### src/rtl/operand_stage.sv
// ============================================================================
//  Module   : operand_stage
//  Purpose  : Two-channel operand collector; per-channel FIFOs, paired fire,
//             registered credit return. Optional macro: OPERAND_BYPASS_EN.
//  Revision : 1.0
// ============================================================================
`default_nettype none

`ifndef PATH_WIDTH
`define PATH_WIDTH 8
`endif
`ifndef META_BITS
`define META_BITS 2
`endif

module operand_stage #(
  parameter int DEPTH = 2
) (
  input  logic                 clk,
  input  logic                 rst,
  input  logic [`PATH_WIDTH:0] in0,
  input  logic [`PATH_WIDTH:0] in1,
  output logic                 credit0,
  output logic                 credit1,
  input  logic                 out_ready,
  output logic [`PATH_WIDTH:0] d_in_c0,
  output logic [`PATH_WIDTH:0] d_in_c1,
  output logic                 fire,
  output logic                 ovf_err
);

  localparam int c_ptr_w = (DEPTH > 1) ? $clog2(DEPTH) : 1;
  localparam int c_cnt_w = $clog2(DEPTH + 1);
  localparam int c_ent_w = `PATH_WIDTH;

  logic [c_ent_w-1:0] r_mem    [2][DEPTH];
  logic [c_ptr_w-1:0] r_rd_ptr [2];
  logic [c_ptr_w-1:0] r_wr_ptr [2];
  logic [c_cnt_w-1:0] r_count  [2];
  logic [1:0]         r_credit;
  logic               r_ovf;

  logic [`PATH_WIDTH:0] w_in   [2];
  logic [c_ent_w-1:0]   w_head [2];
  logic [1:0]           w_byp;
  logic [1:0]           w_avail;
  logic [1:0]           w_full;
  logic [1:0]           w_push;
  logic [1:0]           w_pop;
  logic [1:0]           w_ovf_hit;
  logic                 w_fire;

  assign w_in[0] = in0;
  assign w_in[1] = in1;

  function automatic logic [c_ptr_w-1:0] f_inc(input logic [c_ptr_w-1:0] p);
    return (p == c_ptr_w'(DEPTH - 1)) ? '0 : p + 1'b1;
  endfunction

  always_comb begin
    for (int ch = 0; ch < 2; ch++) begin
      w_byp[ch] = 1'b0;
`ifdef OPERAND_BYPASS_EN
      // An arrival on an empty channel stands in as the head this cycle
      w_byp[ch] = w_in[ch][0] & ~rst & (r_count[ch] == '0);
`endif
      w_avail[ch] = (r_count[ch] != '0) | w_byp[ch];
      w_full[ch]  = (r_count[ch] == c_cnt_w'(DEPTH));
      if (r_count[ch] != '0)
        w_head[ch] = r_mem[ch][r_rd_ptr[ch]];
      else if (w_byp[ch])
        w_head[ch] = w_in[ch][`PATH_WIDTH:1];
      else
        w_head[ch] = '0;
    end
    w_fire = out_ready & w_avail[0] & w_avail[1];
    for (int ch = 0; ch < 2; ch++) begin
      w_pop[ch]     = w_fire & (r_count[ch] != '0);
      // A pop in the same cycle frees the slot, so a full channel still accepts
      w_push[ch]    = w_in[ch][0] & ~(w_fire & w_byp[ch]) & (~w_full[ch] | w_fire);
      w_ovf_hit[ch] = w_in[ch][0] & w_full[ch] & ~w_fire;
    end
  end

  always_ff @(posedge clk) begin
    if (rst) begin
      for (int ch = 0; ch < 2; ch++) begin
        r_rd_ptr[ch] <= '0;
        r_wr_ptr[ch] <= '0;
        r_count[ch]  <= '0;
      end
      r_credit <= '0;
      r_ovf    <= 1'b0;
    end else begin
      for (int ch = 0; ch < 2; ch++) begin
        if (w_push[ch]) begin
          r_mem[ch][r_wr_ptr[ch]] <= w_in[ch][`PATH_WIDTH:1];
          r_wr_ptr[ch]            <= f_inc(r_wr_ptr[ch]);
        end
        if (w_pop[ch])
          r_rd_ptr[ch] <= f_inc(r_rd_ptr[ch]);
        if (w_push[ch] && !w_pop[ch])
          r_count[ch] <= r_count[ch] + 1'b1;
        else if (w_pop[ch] && !w_push[ch])
          r_count[ch] <= r_count[ch] - 1'b1;
      end
      r_credit <= {w_fire, w_fire};
      if (|w_ovf_hit)
        r_ovf <= 1'b1;
    end
  end

  assign fire    = w_fire;
  assign d_in_c0 = {w_head[0], w_fire};
  assign d_in_c1 = {w_head[1], w_fire};
  assign credit0 = r_credit[0];
  assign credit1 = r_credit[1];
  assign ovf_err = r_ovf;

endmodule

`default_nettype wire

### config.mk
export PLATFORM = asap7
export DESIGN_NAME = operand_stage
export DESIGN_NICKNAME = d
export VERILOG_FILES = /design/src/rtl/operand_stage.sv
export SDC_FILE = /design/constraint.sdc
export NUM_CORES = 1
export LEC_CHECK = 0
export BUFFER_PORTS_ARGS = -buffer_cell BUFx4_ASAP7_75t_R
export CORE_UTILIZATION = 51
export CORNER = TC
export CTS_BUF_LIST = BUFx8_ASAP7_75t_R BUFx16f_ASAP7_75t_R
export DETAILED_ROUTE_END_ITERATION = 10
export GPL_TIMING_DRIVEN = 0
export PLACE_DENSITY = 0.78
export SYNTH_ARGS = -nofsm -noshare
export SYNTH_HDL_FRONTEND = slang
export SYNTH_SLANG_ARGS = --single-unit
### constraint.sdc
# times in ps, capacitances in fF
create_clock -name clk -period 240 [get_ports clk]
set_clock_uncertainty 15 [all_clocks]
set_input_delay 48 -clock clk [delete_from_list [all_inputs] [get_ports clk]]
set_output_delay 48 -clock clk [all_outputs]
set_load 2 [all_outputs]
### asap7_excerpts/config.mk
# From asap7/config.mk (excerpt)
# The design's config.mk overrides what is set with ?=.
export DONT_USE_CELLS          = *x1p*_ASAP7* *xp*_ASAP7*
export DONT_USE_CELLS          += SDF* ICG*
export IO_PLACER_H             ?= M4
export IO_PLACER_V             ?= M5
export PLACE_DENSITY ?= 0.60
export MIN_ROUTING_LAYER       ?= M2
export MIN_CLK_ROUTING_LAYER   ?= M4
export MAX_ROUTING_LAYER       ?= M7
### asap7_excerpts/tech.lef
# From asap7/lef/asap7_tech_1x_201209.lef (excerpt)
LAYER M2
  TYPE ROUTING ;
  DIRECTION HORIZONTAL ;
  WIDTH 0.018 ;
  PITCH 0.045 0.036 ;
END M2
LAYER M3
  TYPE ROUTING ;
  DIRECTION VERTICAL ;
  PITCH 0.036 ;
  WIDTH 0.018 ;
END M3
LAYER M4
  TYPE ROUTING ;
  DIRECTION HORIZONTAL ;
  PITCH 0.048 ;
  WIDTH 0.024 ;
END M4
LAYER M5
  TYPE ROUTING ;
  DIRECTION VERTICAL ;
  PITCH 0.048 ;
  WIDTH 0.024 ;
END M5
LAYER M6
  TYPE ROUTING ;
  DIRECTION HORIZONTAL ;
  PITCH 0.064 ;
  WIDTH 0.032 ;
END M6
LAYER M7
  TYPE ROUTING ;
  DIRECTION VERTICAL ;
  PITCH 0.064 ;
  WIDTH 0.032 ;
  TYPE ROUTING ;
  DIRECTION VERTICAL ;
END M7
# From asap7/lef/asap7sc7p5t_28_R_1x_220121a.lef (excerpt)
SITE asap7sc7p5t
  CLASS CORE ;
  SIZE 0.054 BY 0.270 ;
END asap7sc7p5t
### asap7_excerpts/setRC.tcl
# From asap7/setRC.tcl (excerpt)
# kohm/um and fF/um, for estimates until the routed wires are extracted.
set_layer_rc -layer M2 -resistance 4.62311E-02 -capacitance 1.84542E-01
set_layer_rc -layer M3 -resistance 3.63251E-02 -capacitance 1.53955E-01
set_layer_rc -layer M4 -resistance 2.03083E-02 -capacitance 1.89434E-01
set_layer_rc -layer M5 -resistance 1.93005E-02 -capacitance 1.71593E-01
set_layer_rc -layer M6 -resistance 1.18619E-02 -capacitance 1.76146E-01
set_layer_rc -layer M7 -resistance 1.25311E-02 -capacitance 1.47030E-01
set_wire_rc -signal -resistance 3.23151E-02 -capacitance 1.73323E-01
set_wire_rc -clock -resistance 5.13971E-02 -capacitance 1.44549E-01
### asap7_excerpts/cells.lib
/* An excerpt, not the whole library; the values are those that the flow read. Cells: for some kinds
   of gate, the type with the most total area after synthesis (run 1). It also covers part of the
   worst setup path after synthesis (run 1). Some of that path's arcs have their delay table, in
   full. All files have the units and conditions of the first. Other cells, attributes and tables
   are omitted. */
/* asap7/lib/NLDM/asap7sc7p5t_OA_RVT_TT_nldm_211120.lib.gz */
library (asap7sc7p5t_OA_RVT_TT_nldm_211120) {
  delay_model : table_lookup;
  capacitive_load_unit (1,ff);
  leakage_power_unit : "1pW";
  time_unit : "1ps";
  voltage_unit : "1V";
  input_threshold_pct_fall : 50;
  input_threshold_pct_rise : 50;
  nom_temperature : 25;
  nom_voltage : 0.7;
  output_threshold_pct_fall : 50;
  output_threshold_pct_rise : 50;
  slew_lower_threshold_pct_fall : 10;
  slew_lower_threshold_pct_rise : 10;
  slew_upper_threshold_pct_fall : 90;
  slew_upper_threshold_pct_rise : 90;
  operating_conditions (PVT_0P7V_25C) {
    process : 1;
    temperature : 25;
    voltage : 0.7;
  }
  cell (OA211x2_ASAP7_75t_R) {
    area : 0.11664;
    leakage_power () {
      value : 158.446;
    }
    pin (Y) {
      direction : output;
      function : "(A1 * B * C) + (A2 * B * C)";
      max_capacitance : 92.16;
    }
    pin (A1) {
      direction : input;
      capacitance : 0.488092;
      rise_capacitance : 0.483123;
      fall_capacitance : 0.488092;
    }
    pin (A2) {
      direction : input;
      capacitance : 0.516908;
      rise_capacitance : 0.516651;
      fall_capacitance : 0.516908;
    }
    pin (B) {
      direction : input;
      capacitance : 0.393812;
      rise_capacitance : 0.393812;
      fall_capacitance : 0.387549;
    }
    pin (C) {
      direction : input;
      capacitance : 0.404454;
      rise_capacitance : 0.404454;
      fall_capacitance : 0.395856;
    }
  }
}
/* asap7/lib/NLDM/asap7sc7p5t_SEQ_RVT_TT_nldm_220123.lib */
library (asap7sc7p5t_SEQ_RVT_TT_nldm_220123) {
  lu_table_template (delay_template_7x7) {
    variable_1 : input_net_transition;
    variable_2 : total_output_net_capacitance;
  }
  cell (DFFHQNx1_ASAP7_75t_R) {
    area : 0.2916;
    leakage_power () {
      value : 229.737;
    }
    pin (QN) {
      direction : output;
      function : "IQN";
      max_capacitance : 46.08;
      timing () {
        related_pin : "CLK";
        timing_sense : non_unate;
        timing_type : rising_edge;
        cell_fall (delay_template_7x7) {
          index_1 ("5, 10, 20, 40, 80, 160, 320");
          index_2 ("0.72, 1.44, 2.88, 5.76, 11.52, 23.04, 46.08");
          values ( \
            "45.3965, 50.6291, 58.9449, 71.3712, 92.0028, 130.155, 205.035", \
            "47.1353, 52.3665, 60.6831, 73.1098, 93.7363, 131.906, 206.78", \
            "50.4067, 55.6394, 63.9543, 76.3841, 97.0178, 135.181, 210.049", \
            "56.0443, 61.2689, 69.5821, 82.014, 102.663, 140.816, 215.688", \
            "63.7522, 69.0054, 77.3232, 89.7627, 110.403, 148.556, 223.446", \
            "74.2208, 79.4393, 87.7537, 100.194, 120.85, 159.017, 233.905", \
            "88.24, 93.4425, 101.744, 114.199, 134.848, 173.039, 247.907" \
          );
        }
      }
    }
    pin (CLK) {
      direction : input;
      capacitance : 0.474736;
      rise_capacitance : 0.474467;
      fall_capacitance : 0.474736;
    }
    pin (D) {
      direction : input;
      capacitance : 0.558822;
      rise_capacitance : 0.558822;
      fall_capacitance : 0.555706;
    }
    ff (IQN,IQNN) {
      clocked_on : "CLK";
      next_state : "!D";
    }
  }
}
/* asap7/lib/NLDM/asap7sc7p5t_SIMPLE_RVT_TT_nldm_211120.lib.gz */
library (asap7sc7p5t_SIMPLE_RVT_TT_nldm_211120) {
  lu_table_template (delay_template_7x7_x1) {
    variable_1 : input_net_transition;
    variable_2 : total_output_net_capacitance;
  }
  cell (AND3x1_ASAP7_75t_R) {
    area : 0.08748;
    leakage_power () {
      value : 100.76;
    }
    pin (Y) {
      direction : output;
      function : "(A * B * C)";
      max_capacitance : 46.08;
    }
    pin (A) {
      direction : input;
      capacitance : 0.589755;
      rise_capacitance : 0.589102;
      fall_capacitance : 0.589755;
    }
    pin (B) {
      direction : input;
      capacitance : 0.553015;
      rise_capacitance : 0.553015;
      fall_capacitance : 0.541101;
    }
    pin (C) {
      direction : input;
      capacitance : 0.55229;
      rise_capacitance : 0.55229;
      fall_capacitance : 0.539277;
    }
  }
  cell (NAND2x2_ASAP7_75t_R) {
    area : 0.1458;
    pin (Y) {
      direction : output;
      function : "(!A) + (!B)";
      max_capacitance : 92.16;
      timing () {
        related_pin : "A";
        timing_sense : negative_unate;
        timing_type : combinational;
        cell_rise (delay_template_7x7_x1) {
          index_1 ("5, 10, 20, 40, 80, 160, 320");
          index_2 ("1.44, 2.88, 5.76, 11.52, 23.04, 46.08, 92.16");
          values ( \
            "10.308, 13.3441, 19.0595, 30.568, 53.4593, 99.1586, 190.513", \
            "12.0015, 14.9962, 20.89, 32.3737, 55.2773, 100.898, 192.259", \
            "15.6461, 18.69, 24.5359, 36.0475, 58.9927, 104.532, 195.885", \
            "21.1904, 25.2834, 32.0861, 43.7188, 66.3631, 112.205, 203.298", \
            "28.903, 34.6813, 43.8463, 58.3173, 81.7271, 126.992, 217.873", \
            "40.2223, 47.9293, 60.3941, 80.5302, 110.895, 157.637, 248.58", \
            "56.9282, 67.1518, 84.3181, 111.403, 153.341, 214.891, 310.729" \
          );
        }
      }
    }
    pin (A) {
      direction : input;
      capacitance : 1.92205;
      rise_capacitance : 1.92205;
      fall_capacitance : 1.84754;
    }
    pin (B) {
      direction : input;
      capacitance : 2.03952;
      rise_capacitance : 2.03814;
      fall_capacitance : 2.03952;
    }
  }
  cell (OR3x1_ASAP7_75t_R) {
    area : 0.08748;
    leakage_power () {
      value : 98.7865;
    }
    pin (Y) {
      direction : output;
      function : "(A) + (B) + (C)";
      max_capacitance : 46.08;
    }
    pin (A) {
      direction : input;
      capacitance : 0.591509;
      rise_capacitance : 0.591509;
      fall_capacitance : 0.589412;
    }
    pin (B) {
      direction : input;
      capacitance : 0.553062;
      rise_capacitance : 0.541743;
      fall_capacitance : 0.553062;
    }
    pin (C) {
      direction : input;
      capacitance : 0.553348;
      rise_capacitance : 0.540973;
      fall_capacitance : 0.553348;
    }
  }
}
Word-level counts from Yosys, hierarchy flattened
Memory sizes are Yosys's and may differ from the RTL's.
Index checks and enable logic that the tools add are counted.
Word-level totals
  register bits after elaboration: 2
  RAM bits: 40
  input port bits: 21
  output and inout port bits: 22
  word-level logic and storage cells: 116
  memories kept: 4
Memory list
  r_mem: words 2, width 16, read ports 2, clocked after Yosys merged registers in 0, wr ports 2, line 36  | logic [c_ent_w-1:0] r_mem [2][DEPTH];
  r_count: words 2, width 2, read ports 2, clocked after Yosys merged registers in 0, wr ports 2, line 39  | logic [c_cnt_w-1:0] r_count [2];
  r_rd_ptr: words 2, width 1, read ports 2, clocked after Yosys merged registers in 0, wr ports 2, line 37  | logic [c_ptr_w-1:0] r_rd_ptr [2];
  r_wr_ptr: words 2, width 1, read ports 2, clocked after Yosys merged registers in 0, wr ports 2, line 38  | logic [c_ptr_w-1:0] r_wr_ptr [2];
Operators by class
  add/sub/neg operators: 8
  $lt $le $gt $ge: 6
  equal/unequal tests: 2
  muxes and demuxes: 54
  bitwise operators: 27
  reduce and logical (&&, ||, !) cells: 13
Operators by type and width (count)
  8-bit two-way mux: 10
  1-bit two-way mux: 36
  16-bit two-way mux: 2
  8-bit demux with 1-bit select: 2
  1-bit AND: 10
  1-bit OR: 10
  2-bit greater-or-equal comparator (second input constant): 4
  2-bit two-way mux: 4
  1-bit inverter with 2-bit output: 4
  1-bit logical AND: 6
  1-bit adder (second input constant): 4
  2-bit by 1-bit adder with 2-bit output (second input constant): 2
  2-bit == test (second input constant): 2
  1-bit zero test: 4
  2-bit by 1-bit < comparator with 1-bit output (second input constant): 2
  2-bit nonzero test: 2
  2-bit by 1-bit subtractor with 2-bit output (second input constant): 2
  1-bit inverter: 3
  2-bit OR reduction: 1

Longest topological paths before layout
Gate-level depths: netlist (run 1).
An unclocked memory read counts as a cell.
  word-level depth: 13
  depth in mapped cells: 6
  gate-level depth less buffers: 5

Worst setup path before layout (run 1)
Ideal clock, no wire load.
  kind: register to register
  start: memory r_count[1][0] in the netlist's numbering
  end: memory r_wr_ptr[0][0] in the netlist's numbering
  library setup time: 20.4 ps
  data arrival time: 196.6 ps
  data required time: 204.6 ps
  slack: 8.0 ps
  cell stages (with the launch flop): 6
  path buffers: 1
  clock period less this slack: 232.0 ps
  path through: DFFHQNx1 -> NAND2x2 -> AOI211x1 -> BUFx6f -> OAI21x1 -> AND3x1
RTL lines (line)
  start, declared: 39
  end, declared: 38

The excerpt's cells in the synthesized netlist (run 1)
Cells by type
  DFFHQNx1: count 42, area of all instances 12.247 um2
  AND3x1: count 23, area of all instances 2.012 um2
  OA211x2: count 17, area of all instances 1.983 um2
  OR3x1: count 22, area of all instances 1.925 um2
  NAND2x2: count 1, area of all instances 0.146 um2
  other types (26): count 145, area of all instances 12.714 um2
  all cells: count 250, area of all instances 31.026 um2

Cell delays on the worst setup path before layout (run 1)
Ideal clock, no wire load.
Launch
  kind: register to register
  clock arrival at the launching flip-flop: 0.0 ps
Arcs
  DFFHQNx1: pins CLK to QN, edge in and out rise to fall, input transition 0.0 ps, load 5.17 fF, arc delay 67.1 ps
  NAND2x2: pins A to Y, edge in and out fall to rise, input transition 49.4 ps, load 2.82 fF, arc delay 27.3 ps
  AOI211x1: pins A2 to Y, edge in and out rise to fall, input transition 28.5 ps, load 2.76 fF, arc delay 34.3 ps
  BUFx6f: pins A to Y, edge in and out fall to fall, input transition 47.3 ps, load 5.94 fF, arc delay 31.3 ps
  OAI21x1: pins A2 to Y, edge in and out fall to rise, input transition 12.8 ps, load 0.55 fF, arc delay 11.7 ps
  AND3x1: pins C to Y, edge in and out rise to rise, input transition 18.5 ps, load 0.56 fF, arc delay 24.9 ps
End of the path
  data arrival time: 196.6 ps
  data required time: 204.6 ps
  slack: 8.0 ps

==> results of run 1 <==
power breakdown:
group,internal (uW),switching (uW)
registers,278,21.1
clock network,74.3,68.9
logic,120,87.0
registers in the layout (all words and copies together) (netlist names):
| name | flops |
|---|---|
| ovf_err | 1 |
| r_count | 4 |
| r_mem | 32 |
| r_credit | 1 |
| r_rd_ptr | 2 |
| r_wr_ptr | 2 |
cell families after synthesis:
group                  Yosys count  share of synthesized area [%]
AND/OR/NAND/NOR                 79                           23.1
flip-flops                      42                           39.5
AO/OA/AOI/OAI                   66                           23.8
XOR/XNOR                         2                           1.13
buffers and inverters           61                           12.5
worst paths after layout:
kind | startpoint | to | slack [ps] | cells past startpoint
worst min-delay path | rst | r_count[1][0]$_DFFE_PP_ | 2 | 2
worst max register to register | r_count[0][1]$_SDFFCE_PN0P_ | ovf_err$_SDFFE_PP0P_ | -27 | 8
worst min register to register | r_mem[0][16]$_DFFE_PP_ | r_mem[0][16]$_DFFE_PP_ | 52 | 2
worst max-delay path | r_count[0][1]$_SDFFCE_PN0P_ | d_in_c0[0] | -40 | 5
per-layer routing:
layer / track usage, % / up-vias
M7: 0 / -
M6: 0 / 0
M5: 2.71 / 0
M4: 2.26 / 29
M3: 15.0 / 189
M2: 18.8 / 1254
M1: - / 975
cell usage in the layout, fill, tap and decap left out, drive strengths merged:
| cell type | count |
|---|---|
| OR2 | 1 |
| AND4 | 2 |
| NAND3 | 1 |
| XNOR2 | 2 |
| AO22 | 1 |
| AO21 | 17 |
| DFFHQN | 42 |
| INV | 45 |
| AO221 | 1 |
| NAND2 | 21 |
| AOI211 | 1 |
| OA211 | 17 |
| NOR2 | 2 |
| AO211 | 4 |
| BUF | 86 |
| AOI21 | 3 |
| OR3 | 22 |
| OAI21 | 4 |
| OA21 | 19 |
| OR4 | 1 |
| AND3 | 23 |
| AND2 | 6 |
| AOI221 | 1 |
timing repair:
action / in CTS / in global routing
pin swaps: 2 / 16
setup buffers: 17 / 3
endpoints found under the setup margin: 36 / 51
gates resized for setup: 67 / 8
cloned: 2 / 3
through the flow:
stage / cells / cell area, um2 / util, %
after floorplan: 250 / 31.0 / -
after global placement: 347 / 36.8 / 63.1
after detailed placement: 347 / 36.8 / 63.1
after CTS: 374 / 41.3 / 70.8
after global routing: 378 / 42.3 / 72.4
final: 378 / 42.3 / 72.4
final cells by class:
cell class / instances / area share (%)
buffer: 18 / 5.14
clock buffer: 5 / 2.07
clock inverter: 3 / 0.380
inverter: 42 / 4.55
multi-input combinational: 149 / 37.3
sequential: 42 / 29.0
tap: 56 / 3.86
timing repair buffer: 63 / 17.7
==> flow_summary_export.csv, run 1 <==
group,metric,value,unit
synth,ys_types,31,
pwr,power.leakage,0.0455,uW
floorplanning,die_h,9.80,um
route,drt-initial-drc-count,65,
route,drc,0,
cts,clk_latency,48,ps
cells_and_area,n_antenna_cell,0,
synth,yosysMostFrequentCell,"DFFHQNx1",
synth,async_reset_ff_share,0,%
floorplanning,die_area,96.0,um2
worst_setup_path,critPathMostFrequentCell,"BUFx6f",
pwr,total_power,649,uW
synth,ys.flop_type,"DFFHQNx1",
synth,yosys.area.top_type_share,39.5,%
synth,syn_inst,250,
synth,synth.avg_cell_area,0.124,um2
cells_and_area,final.fill_count,316,
cts,ctsHoldBuffers,0,
cells_and_area,seqCellArea,12.3,um2
global_route,grt_util_all_layers,7.97,%
timing,worst_slack,-40.4,ps
cts,tritoncts,"built",
worst_setup_path,startpoint_type,"flop",
synth,yosys-top-cells-area,"DFFHQNx1 (39%), AND3x1 (6.5%), OA211x2 (6.4%), OA21x2 (6.2%), OR3x1 (6.2%)",
cts,clk_pin_slew,16,ps
worst_setup_path,cp.buffers_inverters,4,
route,wl_m4,74,um
route,viasPerCell,6.47,
synth,yosysSeqAreaShare,39.5,%
global_route,grt_pass1_wl,1010,um
synth,synth_top_area_cell,"DFFHQNx1",
timing,rsz0062_at_grt,"yes",
pwr,p_per_area,15400,mW/mm2
worst_setup_path,critPathKind,"flop to primary output",
worst_setup_path,cp_slowest_cell,"DFFHQNx1",
synth,syn-num-nets,271,
cts,cts_buffer_depth,2,
cts,numCtsBuffers,5,
worst_setup_path,cp_top_family,"buffers and inverters",
route,dr.max_layer_used,"M5",
worst_setup_path,worst_ep_arrival_time,217,ps
timing,relSlewSlack,77.3,%
placement,gp_congestion,0.526,
global_route,grt-ovfl-total,0,
floorplanning,io_pins,43,
global_route,grt_max_degree,13,
worst_setup_path,crit_required,177,ps
hold_path,hold_class,"input pin to flop",
floorplanning,die_w,9.80,um
route,drtPass1Iterations,4,
synth,synthTopCellsByCount,"DFFHQNx1 (42), INVx1 (40), AND3x1 (23)",
route,drtAntennaViolNets,0,
worst_setup_path,worstPathCellList,"BUFx6f -> AO221x2 -> INVx3 -> BUFx3 -> BUFx6f",
route,wl_m2,252,um
timing,worst_slew_pin_slew,72.7,ps
cts,cts_sinks,42,
floorplanning,start_util,53.1,%
synth,synth-seq-cells,42,
cells_and_area,area_delta_synth_final,36.2,%
route,routedWlPerCell,1.75,um
placement,dp_hpwl,409,um
synth,yosysWarnings,1,
cells_and_area,multiInputGateArea,15.8,um2
timing,setup_viol,43,
pwr,peakVddDrop,4.24,mV
route,drt-total-wl,662,um
timing,fin_tns_setup,-1115,ps
cts,htree_levels,2,
cells_and_area,drive_gt1_share,45.7,%
placement,place_ws,-27.5,ps
worst_setup_path,endpoint_kind,"primary output",
floorplanning,coreArea,58.4,um2
floorplanning,num_rows,28,
status,outcome,"complete, but fails checks",
timing,drv_slew,0,
cells_and_area,fin_nets,342,
global_route,grt_pass1_vias,2229,
worst_setup_path,crit_fanout,4,
synth,synth_area,31.0,um2
timing,post-route-period-util,117,%
route,routed-wl-m3,312,um
worst_setup_path,slowest_delay,54,ps
timing,hold_ws,1.80,ps
cts,root_buffer,"BUFx8",
status,violations,"setup timing",
timing,hold_viol,0,
timing,fmax,3570,MHz
timing,period_needed,280,ps
placement,numPortBuffers,41,
run,maxCapViolCount,0,
route,vias,2447,
Note: power is estimated with default switching activity, not from simulation.
==> run 2, diff against run 1 <==
SETUP_SLACK_MARGIN = 40.0   (was default)
==> run 2 against run 1 <==
  * Fmax is 1.5% lower
  * Global-route usage increased by 0.61 points
  * Sequential share of layout area shrank 1.2 points
  * Die area unchanged
  * Via count rose by 1.1%
  * Hold slack better by 0.70 ps
  * Non-clock buffer count rose by 9
  * The run still ends with setup timing unresolved
  * Critical path depth is the same
  * First-iteration DRC count down 42%
  * Critical path type unchanged
  * Clock power hardly changed
  * Combinational power is 5% higher
  * Largest cell class unchanged
  * Cell count increased by 2.4%
  * Critical endpoint is now d_in_c1[5]
==> flow_summary_export.csv, run 2 (synthesized netlist as in run 1, its figures left out) <==
group,metric,value,unit
status,outcome,"complete, but fails checks",
status,violations,"setup timing",
worst_setup_path,crit_fanout,5,
global_route,grt_max_degree,13,
timing,hold_viol,0,
route,routed-wl-m3,330,um
hold_path,hold_class,"input pin to flop",
cts,cts_sinks,42,
timing,setup_viol,58,
cts,root_buffer,"BUFx8",
worst_setup_path,worst_ep_arrival_time,222,ps
cells_and_area,fin_nets,351,
route,drt-initial-drc-count,38,
worst_setup_path,startpoint,"r_count[1][1]$_DFFE_PP_",
timing,drv_slew,0,
route,drtPass1Iterations,4,
floorplanning,start_util,53.1,%
timing,post-route-period-util,119,%
cts,numCtsBuffers,5,
global_route,grt_util_all_layers,8.57,%
floorplanning,die_area,96.0,um2
global_route,grt_pass1_vias,2289,
cells_and_area,final_common_cell,"BUFx6f",
cells_and_area,area_delta_synth_final,42.1,%
cts,clk_latency,48,ps
placement,numPortBuffers,41,
worst_setup_path,cp_top_family,"buffers and inverters",
floorplanning,die_h,9.80,um
worst_setup_path,cp_slowest_cell,"DFFHQNx1",
worst_setup_path,r2r_cells,8,
cells_and_area,drive_gt1_share,47.7,%
cells_and_area,final_cells,387,
cts,htree_levels,2,
cells_and_area,seqCellArea,12.3,um2
pwr,p_per_area,15000,mW/mm2
worst_setup_path,slowest_delay,55,ps
cts,ctsHoldBuffers,0,
run,maxCapViolCount,0,
floorplanning,num_rows,28,
route,drt-total-wl,672,um
worst_setup_path,critPathKind,"flop to primary output",
worst_setup_path,startpoint_type,"flop",
pwr,total_power,660,uW
route,routedWlPerCell,1.74,um
route,wl_m4,64,um
placement,dp_hpwl,410,um
cells_and_area,n_antenna_cell,0,
worst_setup_path,crit_end,"d_in_c1[5]",
worst_setup_path,worstPathCellList,"BUFx12 -> NAND2x2 -> BUFx6f -> OA211x2 -> BUFx6f",
worst_setup_path,r2r-start,"r_count[1][1]$_DFFE_PP_",
cells_and_area,mostFrequentLayoutCells,"BUFx6f (47), DFFHQNx1 (41), INVx1 (40)",
route,wl_m2,250,um
worst_setup_path,endpoint_kind,"primary output",
timing,worst_slew_pin_slew,71.9,ps
floorplanning,io_pins,43,
placement,place_ws,-20.6,ps
timing,fmax,3510,MHz
placement,dp_cells,347,
route,vias,2475,
route,drtAntennaViolNets,0,
worst_setup_path,critPathMostFrequentCell,"BUFx6f",
timing,hold_ws,2.51,ps
cts,tritoncts,"built",
timing,rsz0062_at_grt,"yes",
global_route,grt_pass1_wl,1070,um
route,drc,0,
timing,period_needed,285,ps
floorplanning,die_w,9.80,um
worst_setup_path,reg2reg_slack,-34,ps
timing,relSlewSlack,77.5,%
cells_and_area,final.fill_count,268,
pwr,power.leakage,0.0500,uW
worst_setup_path,cp.buffers_inverters,3,
global_route,grt-ovfl-total,0,
cts,cts_buffer_depth,2,
route,viasPerCell,6.40,
pwr,peakVddDrop,5.71,mV
cells_and_area,multiInputGateArea,15.8,um2
floorplanning,coreArea,58.4,um2
worst_setup_path,crit_required,177,ps
worst_setup_path,cp.depth,5,
cells_and_area,utilization,75.5,%
cells_and_area,largest_register_ffs,32,
timing,worst_slack,-44.7,ps
cts,clk_pin_slew,16,ps
placement,gp_congestion,0.518,
worst_setup_path,r2r_end,"r_mem[0][7]$_DFFE_PP_",
[run 2: power breakdown]
group	total (uW)	leakage, uW	switching, uW	internal (uW)
clock network	143	0.00132	69.2	74.3
registers	298	0.00961	20.7	278
logic	218	0.0390	89.4	128
[run 2: repair_timing]
item                       CTS  global route
setup buffers               18             9
cloned                       5             0
gates resized for setup     63            15
setup endpoints to repair   61            64
pin swaps                    9            20
[run 2: worst min-delay path by stage]
stage               cells after the start                           to                   start
detailed placement                      2       r_mem[0][16]$_DFFE_PP_  r_mem[0][16]$_DFFE_PP_
CTS                                     2      r_count[1][0]$_DFFE_PP_                     rst
global route                            2      r_count[1][0]$_DFFE_PP_                     rst
finish                                  2      r_count[1][0]$_DFFE_PP_                     rst
global placement                        2       r_mem[0][23]$_DFFE_PP_  r_mem[0][23]$_DFFE_PP_
floorplan                               1  r_count[0][0]$_SDFFCE_PN0P_                     rst
[run 2: layout make-up]
class	instances	share of cell area (%)
Multi-Input combinational cell	149	35.9
Sequential cell	42	27.8
Timing Repair Buffer	71	19.8
Buffer	19	5.95
Inverter	42	4.50
Tap cell	56	3.70
Clock buffer	5	1.98
Clock inverter	3	0.364
[run 2: routing by layer]
| layer | share of wire, % | GRT usage (%) |
|---|---|---|
| M7 | 0 | 0 |
| M6 | 0 | 0 |
| M5 | 3.7 | 2.84 |
| M4 | 9.5 | 2.18 |
| M3 | 49 | 16.9 |
| M2 | 37 | 19.7 |
[run 2: through the flow]
step	area, um2	setup TNS, ps
floorplan	31.8	0
global placement	37.6	-498
detailed placement	37.6	-490
CTS	42.7	-955
global route	44.1	-1847
finish	44.1	-1484
==> run 3, diff against run 2 <==
ABC_AREA = 1   (was default)
SETUP_SLACK_MARGIN = default   (was 40.0)
==> run 3 against run 2 <==
  * The flow still finishes with violations (setup timing)
  * Die area is 1.8% higher
  * Non-clock buffer count is 1 lower
  * Combinational power rose to 3.6 times the previous value
  * Critical path type unchanged
==> flow_summary_export.csv, run 3 <==
group,metric,value,unit
status,outcome,"complete, but fails checks",
status,violations,"setup timing",
floorplanning,start_util,53.6,%
timing,rsz0062_at_grt,"yes",
global_route,grt_max_degree,13,
cts,clk_latency,48,ps
timing,hold_viol,0,
floorplanning,die_area,97.7,um2
cells_and_area,stdcell_area,46.0,um2
cells_and_area,area_delta_synth_final,45.1,%
synth,yosysWarnings,1,
placement,dp_hpwl,386,um
cells_and_area,final.fill_count,269,
worst_setup_path,crit_required,177,ps
synth,synthTopCellsByCount,"INVx1 (49), DFFHQNx1 (42), NAND2x1 (35)",
worst_setup_path,startpoint,"r_count[1][0]$_DFFE_PP_",
synth,synth_area,31.7,um2
route,routedWlPerCell,1.54,um
cells_and_area,n_antenna_cell,0,
synth,yosys.area.top_type_share,38.6,%
global_route,grt-ovfl-total,0,
global_route,grt_pass1_wl,1020,um
hold_path,hold_class,"input pin to flop",
cts,cts_buffer_depth,2,
synth,syn-num-nets,278,
pwr,peakVddDrop,7.09,mV
placement,gp_congestion,0.517,
synth,ys.flop_type,"DFFHQNx1",
global_route,grt_util_all_layers,8.04,%
pwr,p_per_area,30200,mW/mm2
route,drt-total-wl,608,um
cells_and_area,fin_nets,360,
hold_path,hp-start,"rst",
worst_setup_path,startpoint_type,"flop",
synth,yosysMostFrequentCell,"INVx1",
cts,clk_pin_slew,15,ps
cts,htree_levels,2,
route,drtAntennaViolNets,0,
floorplanning,io_pins,43,
floorplanning,die_w,9.89,um
route,drc,0,
cts,cts_sinks,42,
route,drt-initial-drc-count,51,
pwr,power.leakage,0.0476,uW
cells_and_area,final_common_cell,"INVx1",
worst_setup_path,slowest_delay,57,ps
synth,synth_top_area_cell,"DFFHQNx1",
timing,setup_viol,57,
cts,tritoncts,"built",
global_route,grt_pass1_vias,2369,
synth,yosys-top-cells-area,"DFFHQNx1 (39%), NAND2x1 (9.7%), OAI21x1 (8.5%), INVx1 (6.8%), NOR2x1 (5.8%)",
synth,synth-seq-cells,42,
cts,root_buffer,"BUFx8",
synth,synth.avg_cell_area,0.123,um2
route,viasPerCell,5.80,
cells_and_area,drive_gt1_share,50.4,%
floorplanning,coreArea,59.2,um2
worst_setup_path,r2r-start,"r_count[1][0]$_DFFE_PP_",
floorplanning,num_rows,28,
timing,fmax,3550,MHz
timing,post-route-period-util,118,%
timing,worst_slew_pin_slew,91.5,ps
worst_setup_path,worstPathCellList,"NAND2x1 -> BUFx6f -> OA21x2 -> OA21x2 -> BUFx6f",
route,vias,2291,
synth,async_reset_ff_share,0,%
cells_and_area,largest_register_ffs,32,
worst_setup_path,critPathKind,"flop to primary output",
timing,fin_tns_setup,-1414,ps
synth,yosysSeqAreaShare,38.6,%
cells_and_area,mostFrequentLayoutCells,"INVx1 (45), DFFHQNx1 (41), BUFx6f (38)",
worst_setup_path,endpoint_kind,"primary output",
timing,drv_slew,0,
synth,syn_inst,257,
worst_setup_path,worst_ep_arrival_time,219,ps
worst_setup_path,crit_fanout,9,
route,drtPass1Iterations,3,
floorplanning,die_h,9.89,um
cells_and_area,utilization,77.7,%
placement,dpl_cell_area,37.8,um2
worst_setup_path,cp_slowest_cell,"DFFHQNx1",
timing,relSlewSlack,71.4,%
cts,numCtsBuffers,5,
synth,ys_types,22,
timing,period_needed,282,ps
timing,worst_slack,-42.1,ps
placement,numPortBuffers,41,
run,maxCapViolCount,0,
-- run 3: cell count changes after synthesis, moves of 6 or more --
cell / before / now
AND3x1: 23 / 1
INVx1: 40 / 49
NAND2x1: 20 / 35
NAND3x1: 1 / 7
NOR2x1: 2 / 21
OA211x2: 17 / 8
OAI21x1: 4 / 23
OR3x1: 22 / 2
-- run 3: per-layer routing --
layer  wire length (um)  vias to the layer above  share of wire, %  global-route usage [%]
M1                    -                      960                 -                       -
M4                   43                       31               7.1                    2.77
M2                  217                     1208                36                    16.1
M3                  321                       92                53                    17.3
M7                    0                        -                 0                       0
M5                   26                        0               4.3                    2.71
M6                    0                        0                 0                       0
-- run 3: final timing paths --
path	endpoint	slack, ps	cells past startpoint
worst max register to register	r_mem[0][9]$_DFFE_PP_	-31	9
worst min register to register	r_mem[0][3]$_DFFE_PP_	37	1
worst max-delay path	d_in_c1[5]	-42	5
worst min-delay path	ovf_err$_SDFFE_PP0P_	5	2
-- run 3: power breakdown --
group          internal [uW]  switching (uW)  total (uW)  leakage [uW]
clock                   86.6            67.1         154       0.00151
combinational            443             349         792        0.0364
sequential               384            57.8         442       0.00966
-- run 3: logic make-up after synthesis --
| group | after synthesis | synth area share, % |
|---|---|---|
| AOI/OAI and AO/OA | 75 | 25.1 |
| xor gates and xnor gates | 2 | 1.01 |
| buffers and inverters | 64 | 11.7 |
| DFF | 42 | 38.6 |
| and+or+nand+nor | 74 | 23.5 |
-- run 3: cell type report --
type / instances / area [um2] / share of cell area, %
Buffer: 14 / 1.84 / 3.99
Clock inverter: 1 / 0.0729 / 0.158
Clock buffer: 6 / 1.05 / 2.28
Timing Repair Buffer: 75 / 9.10 / 19.8
Inverter: 50 / 2.27 / 4.94
Multi-Input combinational cell: 151 / 17.8 / 38.7
Tap cell: 56 / 1.63 / 3.55
Sequential cell: 42 / 12.3 / 26.6
-- run 3: what timing repair did --
| action | 4_1_cts | 5_1_grt |
|---|---|---|
| setup endpoints to repair | 57 | 57 |
| cloned | 4 | 0 |
| setup buffers | 26 | 6 |
| pin swaps | 14 | 17 |
| gates resized for setup | 89 | 15 |
| hold buffers | 0 | 0 |
-- run 3: per-stage QoR --
stage | std cells | power (uW) | hold WS, ps | worst slack, ps
after floorplan | 257 | 887 | 35.1 | -26.3
after global placement | 354 | 1020 | 36.4 | -42.9
after detailed placement | 354 | 1030 | 37.0 | -45.4
after CTS | 390 | 1360 | 4.05 | -38.5
after global routing | 395 | 1430 | 3.99 | -47.1
final | 395 | 1390 | 4.51 | -42.1
-- run 3: worst max-delay path, delay by kind of cell (launching register included) --
kind                   cells  cell delay (ps)
flip-flops                 1               57
buffers and inverters      2               42
AO/OA/AOI/OAI              2               46
AND/OR/NAND/NOR            1               25
